### src/rtl/tile_pattern_scheduler.sv
// Shares one temporal-pattern accumulator bank across NUM_TILES tiles: collects 4 frames of
// binary tile values, then drains one pattern per tile. Optional macro: PATTERN_SKIP_STATIC_EN.
module tile_pattern_scheduler #(
  parameter int NUM_TILES  = 16,
  parameter int TILE_IDX_W = 4
) (
  input  logic                  clk,
  input  logic                  rst_n,
  input  logic                  frame_sync,
  input  logic                  bin_valid,
  input  logic                  bin_in,
  output logic                  bin_ready,
  output logic                  pat_valid,
  input  logic                  pat_ready,
  output logic [TILE_IDX_W-1:0] pat_tile,
  output logic [3:0]            pat_id,
  output logic [1:0]            frame_slot,
  output logic                  overrun_err,
  input  logic                  err_clr
);

  localparam int PTR_W = TILE_IDX_W + 1;
  localparam logic [PTR_W-1:0]      TILES_P = PTR_W'(NUM_TILES);
  localparam logic [TILE_IDX_W-1:0] LAST_T  = TILE_IDX_W'(NUM_TILES - 1);

  typedef enum logic {S_COLLECT, S_DRAIN} state_e;

  state_e                state_q, state_d;
  logic [PTR_W-1:0]      tile_ptr_q, tile_ptr_d;
  logic [TILE_IDX_W-1:0] drain_ptr_q, drain_ptr_d;
  logic [1:0]            frame_slot_q, frame_slot_d;
  logic                  bin_ready_q, bin_ready_d;
  logic                  pat_valid_q, pat_valid_d;
  logic [TILE_IDX_W-1:0] pat_tile_q, pat_tile_d;
  logic [3:0]            pat_id_q, pat_id_d;
  logic                  overrun_err_q, overrun_err_d;
  logic [3:0]            acc_q [NUM_TILES];
  logic [3:0]            acc_d [NUM_TILES];

  logic                  beat;
  logic                  new_err;
  logic                  load_next;
  logic                  next_show;
  logic [TILE_IDX_W-1:0] next_tile;
  logic [3:0]            next_acc;

  always_comb begin
    state_d       = state_q;
    tile_ptr_d    = tile_ptr_q;
    drain_ptr_d   = drain_ptr_q;
    frame_slot_d  = frame_slot_q;
    bin_ready_d   = bin_ready_q;
    pat_valid_d   = pat_valid_q;
    pat_tile_d    = pat_tile_q;
    pat_id_d      = pat_id_q;
    for (int t = 0; t < NUM_TILES; t++) acc_d[t] = acc_q[t];
    beat      = 1'b0;
    new_err   = 1'b0;
    load_next = 1'b0;
    next_tile = '0;
    next_acc  = '0;
    next_show = 1'b0;

    case (state_q)
      S_COLLECT: begin
        beat = bin_valid & bin_ready_q;
        // a beat coinciding with frame_sync lands in the pre-sync slot
        if (beat) begin
          if (tile_ptr_q < TILES_P) begin
            for (int t = 0; t < NUM_TILES; t++)
              if (tile_ptr_q == PTR_W'(t)) acc_d[t][frame_slot_q] = bin_in;
            tile_ptr_d = tile_ptr_q + 1'b1;
          end else begin
            new_err = 1'b1;
          end
        end
        if (frame_sync) begin
          tile_ptr_d = '0;
          if (frame_slot_q != 2'd3) begin
            frame_slot_d = frame_slot_q + 2'd1;
          end else begin
            state_d     = S_DRAIN;
            bin_ready_d = 1'b0;
            drain_ptr_d = '0;
            load_next   = 1'b1;
            next_tile   = '0;
          end
        end
      end
      S_DRAIN: begin
        if (frame_sync) new_err = 1'b1;
        // pat_valid low in DRAIN means the current tile is a skip cycle
        if (!pat_valid_q || pat_ready) begin
          for (int t = 0; t < NUM_TILES; t++)
            if (drain_ptr_q == TILE_IDX_W'(t)) acc_d[t] = '0;
          if (drain_ptr_q == LAST_T) begin
            state_d      = S_COLLECT;
            pat_valid_d  = 1'b0;
            frame_slot_d = 2'd0;
            bin_ready_d  = 1'b1;
          end else begin
            drain_ptr_d = drain_ptr_q + 1'b1;
            load_next   = 1'b1;
            next_tile   = drain_ptr_q + 1'b1;
          end
        end
      end
      default: state_d = S_COLLECT;
    endcase

    for (int t = 0; t < NUM_TILES; t++)
      if (next_tile == TILE_IDX_W'(t)) next_acc = acc_d[t];
`ifdef PATTERN_SKIP_STATIC_EN
    next_show = (next_acc != 4'h0) && (next_acc != 4'hF);
`else
    next_show = 1'b1;
`endif
    if (load_next) begin
      pat_valid_d = next_show;
      pat_tile_d  = next_tile;
      pat_id_d    = next_acc;
    end

    overrun_err_d = new_err | (overrun_err_q & ~err_clr);
  end

  always_ff @(posedge clk or negedge rst_n) begin
    if (!rst_n) begin
      state_q       <= S_COLLECT;
      tile_ptr_q    <= '0;
      drain_ptr_q   <= '0;
      frame_slot_q  <= 2'd0;
      bin_ready_q   <= 1'b1;
      pat_valid_q   <= 1'b0;
      pat_tile_q    <= '0;
      pat_id_q      <= '0;
      overrun_err_q <= 1'b0;
      for (int t = 0; t < NUM_TILES; t++) acc_q[t] <= '0;
    end else begin
      state_q       <= state_d;
      tile_ptr_q    <= tile_ptr_d;
      drain_ptr_q   <= drain_ptr_d;
      frame_slot_q  <= frame_slot_d;
      bin_ready_q   <= bin_ready_d;
      pat_valid_q   <= pat_valid_d;
      pat_tile_q    <= pat_tile_d;
      pat_id_q      <= pat_id_d;
      overrun_err_q <= overrun_err_d;
      for (int t = 0; t < NUM_TILES; t++) acc_q[t] <= acc_d[t];
    end
  end

  assign bin_ready   = bin_ready_q;
  assign pat_valid   = pat_valid_q;
  assign pat_tile    = pat_tile_q;
  assign pat_id      = pat_id_q;
  assign frame_slot  = frame_slot_q;
  assign overrun_err = overrun_err_q;

endmodule

### config.mk
export PLATFORM = asap7
export DESIGN_NAME = tile_pattern_scheduler
export DESIGN_NICKNAME = d
export VERILOG_FILES = /design/src/rtl/tile_pattern_scheduler.sv
export SDC_FILE = /design/constraint.sdc
export NUM_CORES = 1
export LEC_CHECK = 0
export ABC_CLOCK_PERIOD_IN_PS = 440
export BUFFER_PORTS_ARGS = -buffer_cell BUFx2_ASAP7_75t_R
export CORE_AREA = 1 1 13.6 13.8
export CORNER = TC
export DETAILED_ROUTE_END_ITERATION = 16
export DIE_AREA = 0 0 14.6 14.8
export GPL_TIMING_DRIVEN = 0
export PLACE_DENSITY_LB_ADDON = 0.1
export SETUP_SLACK_MARGIN = 5.0
export SLEW_MARGIN = 20
export SYNTH_ARGS = -nofsm -noshare
export SYNTH_HDL_FRONTEND = slang
export SYNTH_SLANG_ARGS = --single-unit
### constraint.sdc
# times in ps, capacitances in fF
create_clock -name clk -period 440 [get_ports clk]
set_input_delay 66 -clock clk [delete_from_list [all_inputs] [get_ports clk]]
set_output_delay 66 -clock clk [all_outputs]
set_load 2 [all_outputs]
==> results of run 1 <==
## Yosys cell counts, drive strengths merged (3+ instances only)
| master | instances | area, um^2 |
|---|---|---|
| AND2 | 18 | 1.57 |
| AND3 | 26 | 2.27 |
| AND4 | 13 | 1.33 |
| AND5 | 12 | 1.40 |
| AO21 | 36 | 3.15 |
| AO221 | 6 | 0.875 |
| AO32 | 39 | 4.55 |
| AOI21 | 5 | 0.583 |
| AOI22 | 4 | 0.583 |
| BUF | 79 | 6.65 |
| DFFASRHQN | 87 | 33.0 |
| INV | 78 | 3.53 |
| NAND2 | 27 | 2.42 |
| NOR2 | 38 | 3.32 |
| NOR3 | 4 | 0.642 |
| OA21 | 13 | 1.33 |
| OA211 | 12 | 1.40 |
| OA22 | 3 | 0.437 |
| OA31 | 3 | 0.656 |
| OAI21 | 66 | 7.70 |
| OR2 | 21 | 1.84 |
| OR3 | 85 | 7.44 |
| OR4 | 28 | 2.86 |
| OR5 | 15 | 1.75 |
## final timing paths
| check | from | to | slack, ps | cells past startpoint |
|---|---|---|---|---|
| max | pat_valid | pat_id[2] | 61 | 8 |
| min | rst_n | acc_q[2] | 9 | 2 |
| max reg2reg | pat_valid | pat_id[2] | 61 | 8 |
| min reg2reg | pat_tile[0] | pat_tile[0] | 56 | 1 |
| max in group asynchronous | rst_n | bin_ready | 352 | 3 |
| min in group clk | frame_sync | tile_ptr_q[0] | 23 | 2 |
## metal layers
metal	vias to the layer above	global-route usage	wire length (um)
M1	2786	-	-
M2	4432	0.323	799
M3	773	0.306	1300
M4	62	0.0378	391
M5	2	0.0357	64
M6	0	0	1
M7	-	0	0
## power by group through the flow
stage | clock network (mW) | logic (mW) | registers, mW
floorplan | 0 | 0.456 | 0.256
global placement | 0 | 0.553 | 0.262
detailed placement | 0 | 0.561 | 0.262
CTS | 0.147 | 0.563 | 0.257
global route | 0.154 | 0.592 | 0.260
finish | 0.147 | 0.576 | 0.257
## registers in the layout, summed over array words and instances (netlist names)
| signal | flops |
|---|---|
| acc_q | 64 |
| bin_ready | 1 |
| drain_ptr_q | 4 |
| frame_slot | 2 |
| overrun_err | 1 |
| pat_id | 4 |
| pat_tile | 4 |
| pat_valid | 1 |
| state_q | 1 |
| tile_ptr_q | 5 |
## metrics by stage
step	hold slack [ps]	instances	power [mW]	instance area (um^2)	utilization
2_1_floorplan	39.3	817	0.712	97.1	-
3_3_place_gp	56.6	928	0.814	101	0.636
3_5_place_dp	56.9	930	0.824	102	0.640
4_1_cts	10.1	947	0.967	104	0.651
5_1_grt	7.02	947	1.01	104	0.651
6_report	9.15	947	0.980	104	0.651
## logic make-up after synthesis
| logic type | after synthesis |
|---|---|
| AOI/OAI and AO/OA | 196 |
| xor gates and xnor gates | 1 |
| buffers and inverters | 157 |
| DFF | 87 |
| other | 1 |
| and+or+nand+nor | 289 |
## final cells by class
class                   instances  area, um^2  share of cell area
repair buffers                 20        1.97              0.0190
plain buffers                  79        6.65              0.0642
well taps                      94        2.74              0.0265
inverters                      78        3.53              0.0341
multi-input cells             486        50.1               0.484
tie cells                      87        3.81              0.0368
flip-flops and latches         87        33.0               0.319
clock buffers                  12        1.40              0.0135
clock inverters                 4       0.321             0.00310
## worst max-delay path, stage by stage, from the launching register on
cell         delay, ps
DFFASRHQNx1         82
NOR2x1              46
BUFx2               46
OR4x1               50
OA21x2              28
AND5x1              23
AND5x1              26
OR4x1               40
AOI22x1             15
==> results.json, run 1 <==
{
  "status": "finished, final reports clean",
  "dp_hpwl_um": 1910,
  "max_cap_violations": 0,
  "syn_area_per_cell_um2": 0.128,
  "grt_usage": 0.145,
  "swShare": 0.496,
  "start_kind": "flip-flop",
  "rsz0062_at_grt": "no",
  "drc": 0,
  "via_per_inst": 8.51,
  "p_int_mw": 0.494,
  "powerDensity_nw_per_um2": 9470,
  "skew_ps": 5.25,
  "async_flop_share": 1.00,
  "cts_buffers": 9,
  "dieWidth_um": 14.6,
  "grt_pass1_wl_um": 3820,
  "synth_comb_area_leader": "simple AND/OR/NAND/NOR gates",
  "die_h_um": 14.8,
  "drtIter0Drc": 300,
  "synthSimpleGateAreaFrac": 0.291,
  "fin_crit_sh": 0.862,
  "antenna_cells": 0,
  "vdd_ir_drop_max_mv": 3.37,
  "yosys_warnings": 1,
  "vias": 8055,
  "grt_overflow": 0,
  "ctsHoldBuffers": 1,
  "hold_viol_final": 0,
  "yosysUniqueCellTypes": 40,
  "core_um2": 159,
  "switching_power_mw": 0.487,
  "slew_headroom": 0.743,
  "cp.arrival_ps": 427,
  "pwr-share-seq": 0.263,
  "clock_path_buffers": 2,
  "cts.sinks": 87,
  "start_util": 0.587,
  "totalWireLength_um": 2560,
  "first_pass_iters": 4,
  "critPathMaxFanout": 10,
  "yosysSeqAreaShare": 0.353,
  "fin_ws_ps": 60.6,
  "cts.reportedPaths.clkPinSlew_ps": 28,
  "place_congestion": 0.666,
  "clk_latency_ps": 68,
  "syn_area_um2": 93.3,
  "period_needed_ps": 379,
  "max_freq_mhz": 2640,
  "final_antenna_net_count": 0,
  "yosys_most_used_dff": "DFFASRHQNx1",
  "grt_pass1_vias": 6933,
  "fillerInstances": 898,
  "synth_cells": 731,
  "hold_path_class": "primary input to async pin",
  "p_leak_nw": 81.0,
  "fp-row-count": 47,
  "fin_tns_setup_ps": 0,
  "ys_seq_elements": 87,
  "criticalPathCategory": "flip-flop to flip-flop",
  "finalNetCount": 855,
  "synth_fa_ha_area_frac": 0,
  "cts_tree": "done",
  "comb_power_share": 0.588,
  "worst_pin_slew_ps": 82.3,
  "io_buffer_count": 17,
  "crit_required_ps": 487,
  "synth_compound_area_frac": 0.244,
  "place_ws_ps": 73.2,
  "die-area_um2": 216,
  "cts_root_buf": "BUFx4",
  "setup_viol": 0,
  "ios": 20,
  "wl_per_cell_um": 2.70,
  "area_delta_synth_final_pct": 10.9,
  "postCtsSetupBuffers": 0,
  "mostFrequentLayoutCells": "87 x DFFASRHQNx1, 87 x TIEHIx1, 85 x OR3x1",
  "grt_max_degree": 38,
  "ctsResizeCount": 0,
  "clkPwrFrac": 0.150,
  "cp-end-kind": "flip-flop",
  "synth_xor_xnor_area_share": 0.00172,
  "h-tree-depth": 3,
  "drive_gt1_frac": 0.229,
  "drv_slew": 0
}
Power figures use the tool's default switching activity.
==> run 2: changes to the inputs <==
- CELL_PAD_IN_SITES_DETAIL_PLACEMENT: unset -> 0
- CELL_PAD_IN_SITES_GLOBAL_PLACEMENT: unset -> 2
- CORE_AREA: 1 1 13.6 13.8 -> 1 1 16.1 16.3
- DIE_AREA: 0 0 14.6 14.8 -> 0 0 17.1 17.3
- GPL_TIMING_DRIVEN: 0 -> unset
==> run 2 against run 1 <==
Compared with the run above: combinational power decreased by 11%; cell area decreased by 3.8%; sequential share of layout area increased by 1.3 points; critical endpoint is now pat_id[1]; largest cell class unchanged.
==> results.json, run 2 (same netlist as run 1, synthesis figures left out) <==
{
  "h-tree-depth": 3,
  "hold_path_class": "primary input to async pin",
  "wl_per_cell_um": 2.80,
  "start_util": 0.410,
  "criticalPathCategory": "flip-flop to flip-flop",
  "drv_slew": 0,
  "via_per_inst": 8.36,
  "ios": 20,
  "reg2reg_setup_slack_ps": 53,
  "max_cap_violations": 0,
  "powerDensity_nw_per_um2": 9400,
  "grt_overflow": 0,
  "finalNetCount": 801,
  "grt_usage": 0.103,
  "grt_pass1_wl_um": 3820,
  "ctsResizeCount": 0,
  "drtIter0Drc": 246,
  "ctsHoldBuffers": 0,
  "rr_worst_depth": 7,
  "largest-register": "acc_q",
  "final_util": 0.437,
  "p_leak_nw": 73.2,
  "cts_root_buf": "BUFx4",
  "worst_pin_slew_ps": 189,
  "start_kind": "flip-flop",
  "totalWireLength_um": 2550,
  "postCtsSetupBuffers": 0,
  "stdcell_area_um2": 99.6,
  "fillerInstances": 1228,
  "drive_gt1_frac": 0.176,
  "fin_tns_setup_ps": 0,
  "status": "finished, final reports clean",
  "die_h_um": 17.3,
  "skew_ps": 6.29,
  "cp-end-kind": "flip-flop",
  "cts.reportedPaths.clkPinSlew_ps": 32,
  "slew_headroom": 0.408,
  "clk_latency_ps": 70,
  "power_mw": 0.936,
  "period_needed_ps": 387,
  "setup_viol": 0,
  "die-area_um2": 296,
  "cts.sinks": 87,
  "mostFrequentLayoutCells": "87 x DFFASRHQNx1, 87 x TIEHIx1, 85 x OR3x1",
  "drc": 0,
  "cp.arrival_ps": 451,
  "reg_top3": "acc_q: 64 flops, tile_ptr_q: 5 flops",
  "core_um2": 228,
  "wl_m4_um": 180,
  "hold_viol_final": 0,
  "area_delta_synth_final_pct": 6.67,
  "rsz0062_at_grt": "no",
  "critPathMaxFanout": 14,
  "max_freq_mhz": 2580,
  "dieWidth_um": 17.1,
  "vdd_ir_drop_max_mv": 2.93,
  "place_area_um2": 97.7,
  "cts_tree": "done",
  "r2r_start": "tile_ptr_q[1]",
  "fin_ws_ps": 52.9,
  "fin_crit_sh": 0.880,
  "fp-row-count": 56,
  "clock_path_buffers": 2,
  "grt_pass1_vias": 6477,
  "antenna_cells": 0,
  "route.m3.wl_um": 1290,
  "final_antenna_net_count": 0,
  "cts_buffers": 9,
  "io_buffer_count": 19,
  "place_ws_ps": 61.8,
  "crit_required_ps": 504,
  "first_pass_iters": 4,
  "dp_hpwl_um": 1880,
  "grt_max_degree": 88,
  "wl_m2_um": 1030,
  "place_congestion": 0.607,
  "rr_endpoint": "pat_id[1]",
  "largest_reg_flops": 64,
  "vias": 7617
}
## run 2: how the worst max path moves through the flow
stage	start	endpoint	slack (ps)	depth (start not counted)
final	tile_ptr_q[1]	pat_id[1]	53	7
after global routing	pat_valid	pat_id[1]	44	7
after CTS	tile_ptr_q[1]	pat_id[1]	58	7
after detailed placement	pat_ready	pat_id[3]	62	8
after global placement	pat_ready	pat_id[0]	62	7
after floorplan	pat_valid	pat_id[2]	99	8
## run 2: final cells by class
| class | count | area, um^2 | area share |
|---|---|---|---|
| Multi-Input combinational cell | 486 | 50.1 | 0.504 |
| Timing Repair Buffer | 45 | 3.97 | 0.0398 |
| Tie cell | 87 | 3.81 | 0.0382 |
| Sequential cell | 87 | 33.0 | 0.331 |
| Inverter | 78 | 3.53 | 0.0354 |
| Clock inverter | 5 | 0.685 | 0.00688 |
| Clock buffer | 11 | 1.20 | 0.0120 |
| Tap cell | 112 | 3.27 | 0.0328 |
## run 2: worst max-delay path, stage by stage (launching register included)
cell and delay, ps:
DFFASRHQNx1 105, INVx1 47, OR4x1 63, OA211x2 45, OA31x2 26, OR4x1 40, OA33x2 37, OA21x2 19
## run 2: where the power goes
part	internal [mW]	total (mW)	switching, mW	leakage [nW]
clock	0.0551	0.147	0.0919	2.03
combinational	0.187	0.510	0.323	58.3
sequential	0.220	0.279	0.0583	12.9
## run 2: routing by layer
| layer | global-route usage | share of wire |
|---|---|---|
| M2 | 0.251 | 0.41 |
| M3 | 0.212 | 0.50 |
| M4 | 0.0165 | 0.071 |
| M5 | 0.0202 | 0.019 |
| M6 | 0 | 0 |
| M7 | 0 | 0 |
## run 2: per-stage QoR
stage / cells / hold WS [ps]
floorplan: 817 / 39.3
global placement: 895 / 57.0
detailed placement: 895 / 57.2
CTS: 911 / 17.4
global route: 911 / 8.98
finish: 911 / 8.38
==> run 3: changes to the inputs <==
- ABC_CLOCK_PERIOD_IN_PS: 440 -> 336
- CORE_AREA: 1 1 16.1 16.3 -> 1 1 16.8 17
- DIE_AREA: 0 0 17.1 17.3 -> 0 0 17.8 18
- RECOVER_POWER: unset -> 100
- clock period: 440 -> 336 ps (I/O delays scaled with it)
==> run 3 against run 2 <==
Compared with the run above: the run now ends with setup timing unresolved; sequential cell count unchanged; critical path depth did not move; first-iteration DRC count is 28% lower; die area rose by 8.3%; global-route usage shrank 0.24 points; sequential share of layout area shrank 2.9 points; final cell count up 11%; critical endpoint is now pat_id[0]; setup slack worse by 61 ps; wire length rose by 6.4%; non-clock buffer count is 93 higher; combinational power is 69% higher; total power increased by 50%.
==> results.json, run 3 (same netlist as run 1, synthesis figures left out) <==
{
  "hold_viol_final": 0,
  "max_freq_mhz": 2910,
  "drv_slew": 0,
  "hp-start": "frame_sync",
  "grt_overflow": 0,
  "dp_hpwl_um": 2090,
  "fin_cells": 1008,
  "fin_ws_ps": -7.73,
  "p_leak_nw": 90.2,
  "rr_worst_depth": 7,
  "via_per_inst": 7.78,
  "fin_tns_setup_ps": -17.7,
  "fillerInstances": 1304,
  "grt_max_degree": 35,
  "die_h_um": 18,
  "setup_viol": 4,
  "cts.reportedPaths.clkPinSlew_ps": 30,
  "start_kind": "flip-flop",
  "drtIter0Drc": 178,
  "vias": 7846,
  "status": "finished, violations left",
  "violations": "setup timing",
  "criticalPathCategory": "flip-flop to flip-flop",
  "slew_headroom": 0.505,
  "reg_top3": "acc_q: 64 flops, tile_ptr_q: 5 flops",
  "skew_ps": 5.80,
  "final_common_cell": "BUFx3",
  "rr_endpoint": "pat_id[0]",
  "vdd_ir_drop_max_mv": 3.85,
  "io_buffer_count": 19,
  "fp-row-count": 58,
  "r2r_start": "pat_valid",
  "grt_usage": 0.101,
  "grt_pass1_wl_um": 4030,
  "mostFrequentLayoutCells": "91 x BUFx3, 87 x DFFASRHQNx1, 87 x TIEHIx1",
  "place_congestion": 0.604,
  "rsz0062_at_grt": "yes",
  "place_inst": 976,
  "cp-end-kind": "flip-flop",
  "drive_gt1_frac": 0.272,
  "clk_latency_ps": 67,
  "antenna_cells": 0,
  "hold_path_class": "primary input to flip-flop",
  "period_needed_ps": 344,
  "crit_required_ps": 385,
  "cts_root_buf": "BUFx4",
  "grt_pass1_vias": 6945,
  "dieWidth_um": 17.8,
  "max_cap_violations": 0,
  "die-area_um2": 320,
  "wl_per_cell_um": 2.69,
  "place_ws_ps": -9.51,
  "worst_pin_slew_ps": 158,
  "cp.arrival_ps": 393,
  "first_pass_iters": 3,
  "cts_tree": "done",
  "finalNetCount": 894,
  "fin_crit_sh": 1.02,
  "clock_path_buffers": 2,
  "place_area_um2": 106,
  "min_to": "tile_ptr_q[0]",
  "reg2reg_setup_slack_ps": -8,
  "cts.sinks": 87,
  "totalWireLength_um": 2710,
  "whs_path_depth": 2,
  "drc": 0,
  "stdcell_area_um2": 109,
  "largest-register": "acc_q",
  "cts_buffers": 9,
  "start_util": 0.378,
  "final_antenna_net_count": 0,
  "powerDensity_nw_per_um2": 12900,
  "area_delta_synth_final_pct": 16.7,
  "core_um2": 247,
  "largest_reg_flops": 64,
  "holdWs_ps": 4.68,
  "h-tree-depth": 3,
  "ios": 20,
  "critPathMaxFanout": 8
}
-- run 3: changes by cell type in the layout (fill, tap and decap cells not counted), moves of 2 or more --
cell / delta
OR4x1: -2
AND3x1: -2
BUFx4f: +2
INVx3: +2
OR4x2: +2
BUFx2: +9
BUFx3: +68
AND3x4: +2
BUFx6f: +15
-- run 3: how the worst max path moves through the flow --
| stage | from | to | slack (ps) | cells after the start |
|---|---|---|---|---|
| 4_1_cts | drain_ptr_q[1] | pat_id[0] | -2 | 9 |
| 6_report | pat_valid | pat_id[0] | -8 | 7 |
| 3_3_place_gp | drain_ptr_q[0] | pat_id[2] | -5 | 8 |
| 5_1_grt | drain_ptr_q[2] | pat_id[0] | -13 | 8 |
| 2_1_floorplan | drain_ptr_q[1] | pat_id[2] | 5 | 9 |
| 3_5_place_dp | drain_ptr_q[0] | pat_id[2] | -10 | 8 |
-- run 3: routing by layer --
layer / GRT usage / wire length, um
M2: 0.241 / 1110
M3: 0.217 / 1420
M4: 0.0115 / 146
M5: 0.0163 / 29
M6: 0 / 0
M7: 0 / 0
-- run 3: repair_timing --
action                     in CTS  in global routing
pin swaps                       8                 11
setup buffers                  12                  2
hold endpoints to repair       30                  0
setup endpoints to repair       4                  5
hold buffers                    1                  0
resized for setup               4                  6
cloned                          0                  1
-- run 3: per-stage QoR --
step / util / power, mW
final: 0.441 / 1.40
after global routing: 0.441 / 1.45
after CTS: 0.440 / 1.39
after detailed placement: 0.428 / 1.17
after global placement: 0.428 / 1.16
after floorplan: - / 0.939
-- run 3: worst max-delay path: stages, from the launching register on --
cell and delay [ps]:
DFFASRHQNx1 81, NOR2x2 31, OR4x1 58, BUFx3 37
OR3x1 32, OA211x2 37, AO32x1 32, NAND2x1 14
-- run 3: layout make-up --
| type | instances | area, um^2 | area share |
|---|---|---|---|
| clock buffers | 12 | 1.40 | 0.0128 |
| clock inverters | 4 | 0.321 | 0.00294 |
| inverters | 78 | 3.53 | 0.0324 |
| multi-input cells | 486 | 50.8 | 0.466 |
| flip-flops and latches | 87 | 33.0 | 0.303 |
| well taps | 116 | 3.38 | 0.0310 |
| tie cells | 87 | 3.81 | 0.0349 |
| repair buffers | 138 | 12.8 | 0.117 |
-- run 3: report_power, final --
group	total, mW	internal, mW	switching (mW)	leakage [nW]
sequential	0.348	0.289	0.0587	12.9
combinational	0.862	0.376	0.485	75.2
clock	0.195	0.0814	0.113	2.11
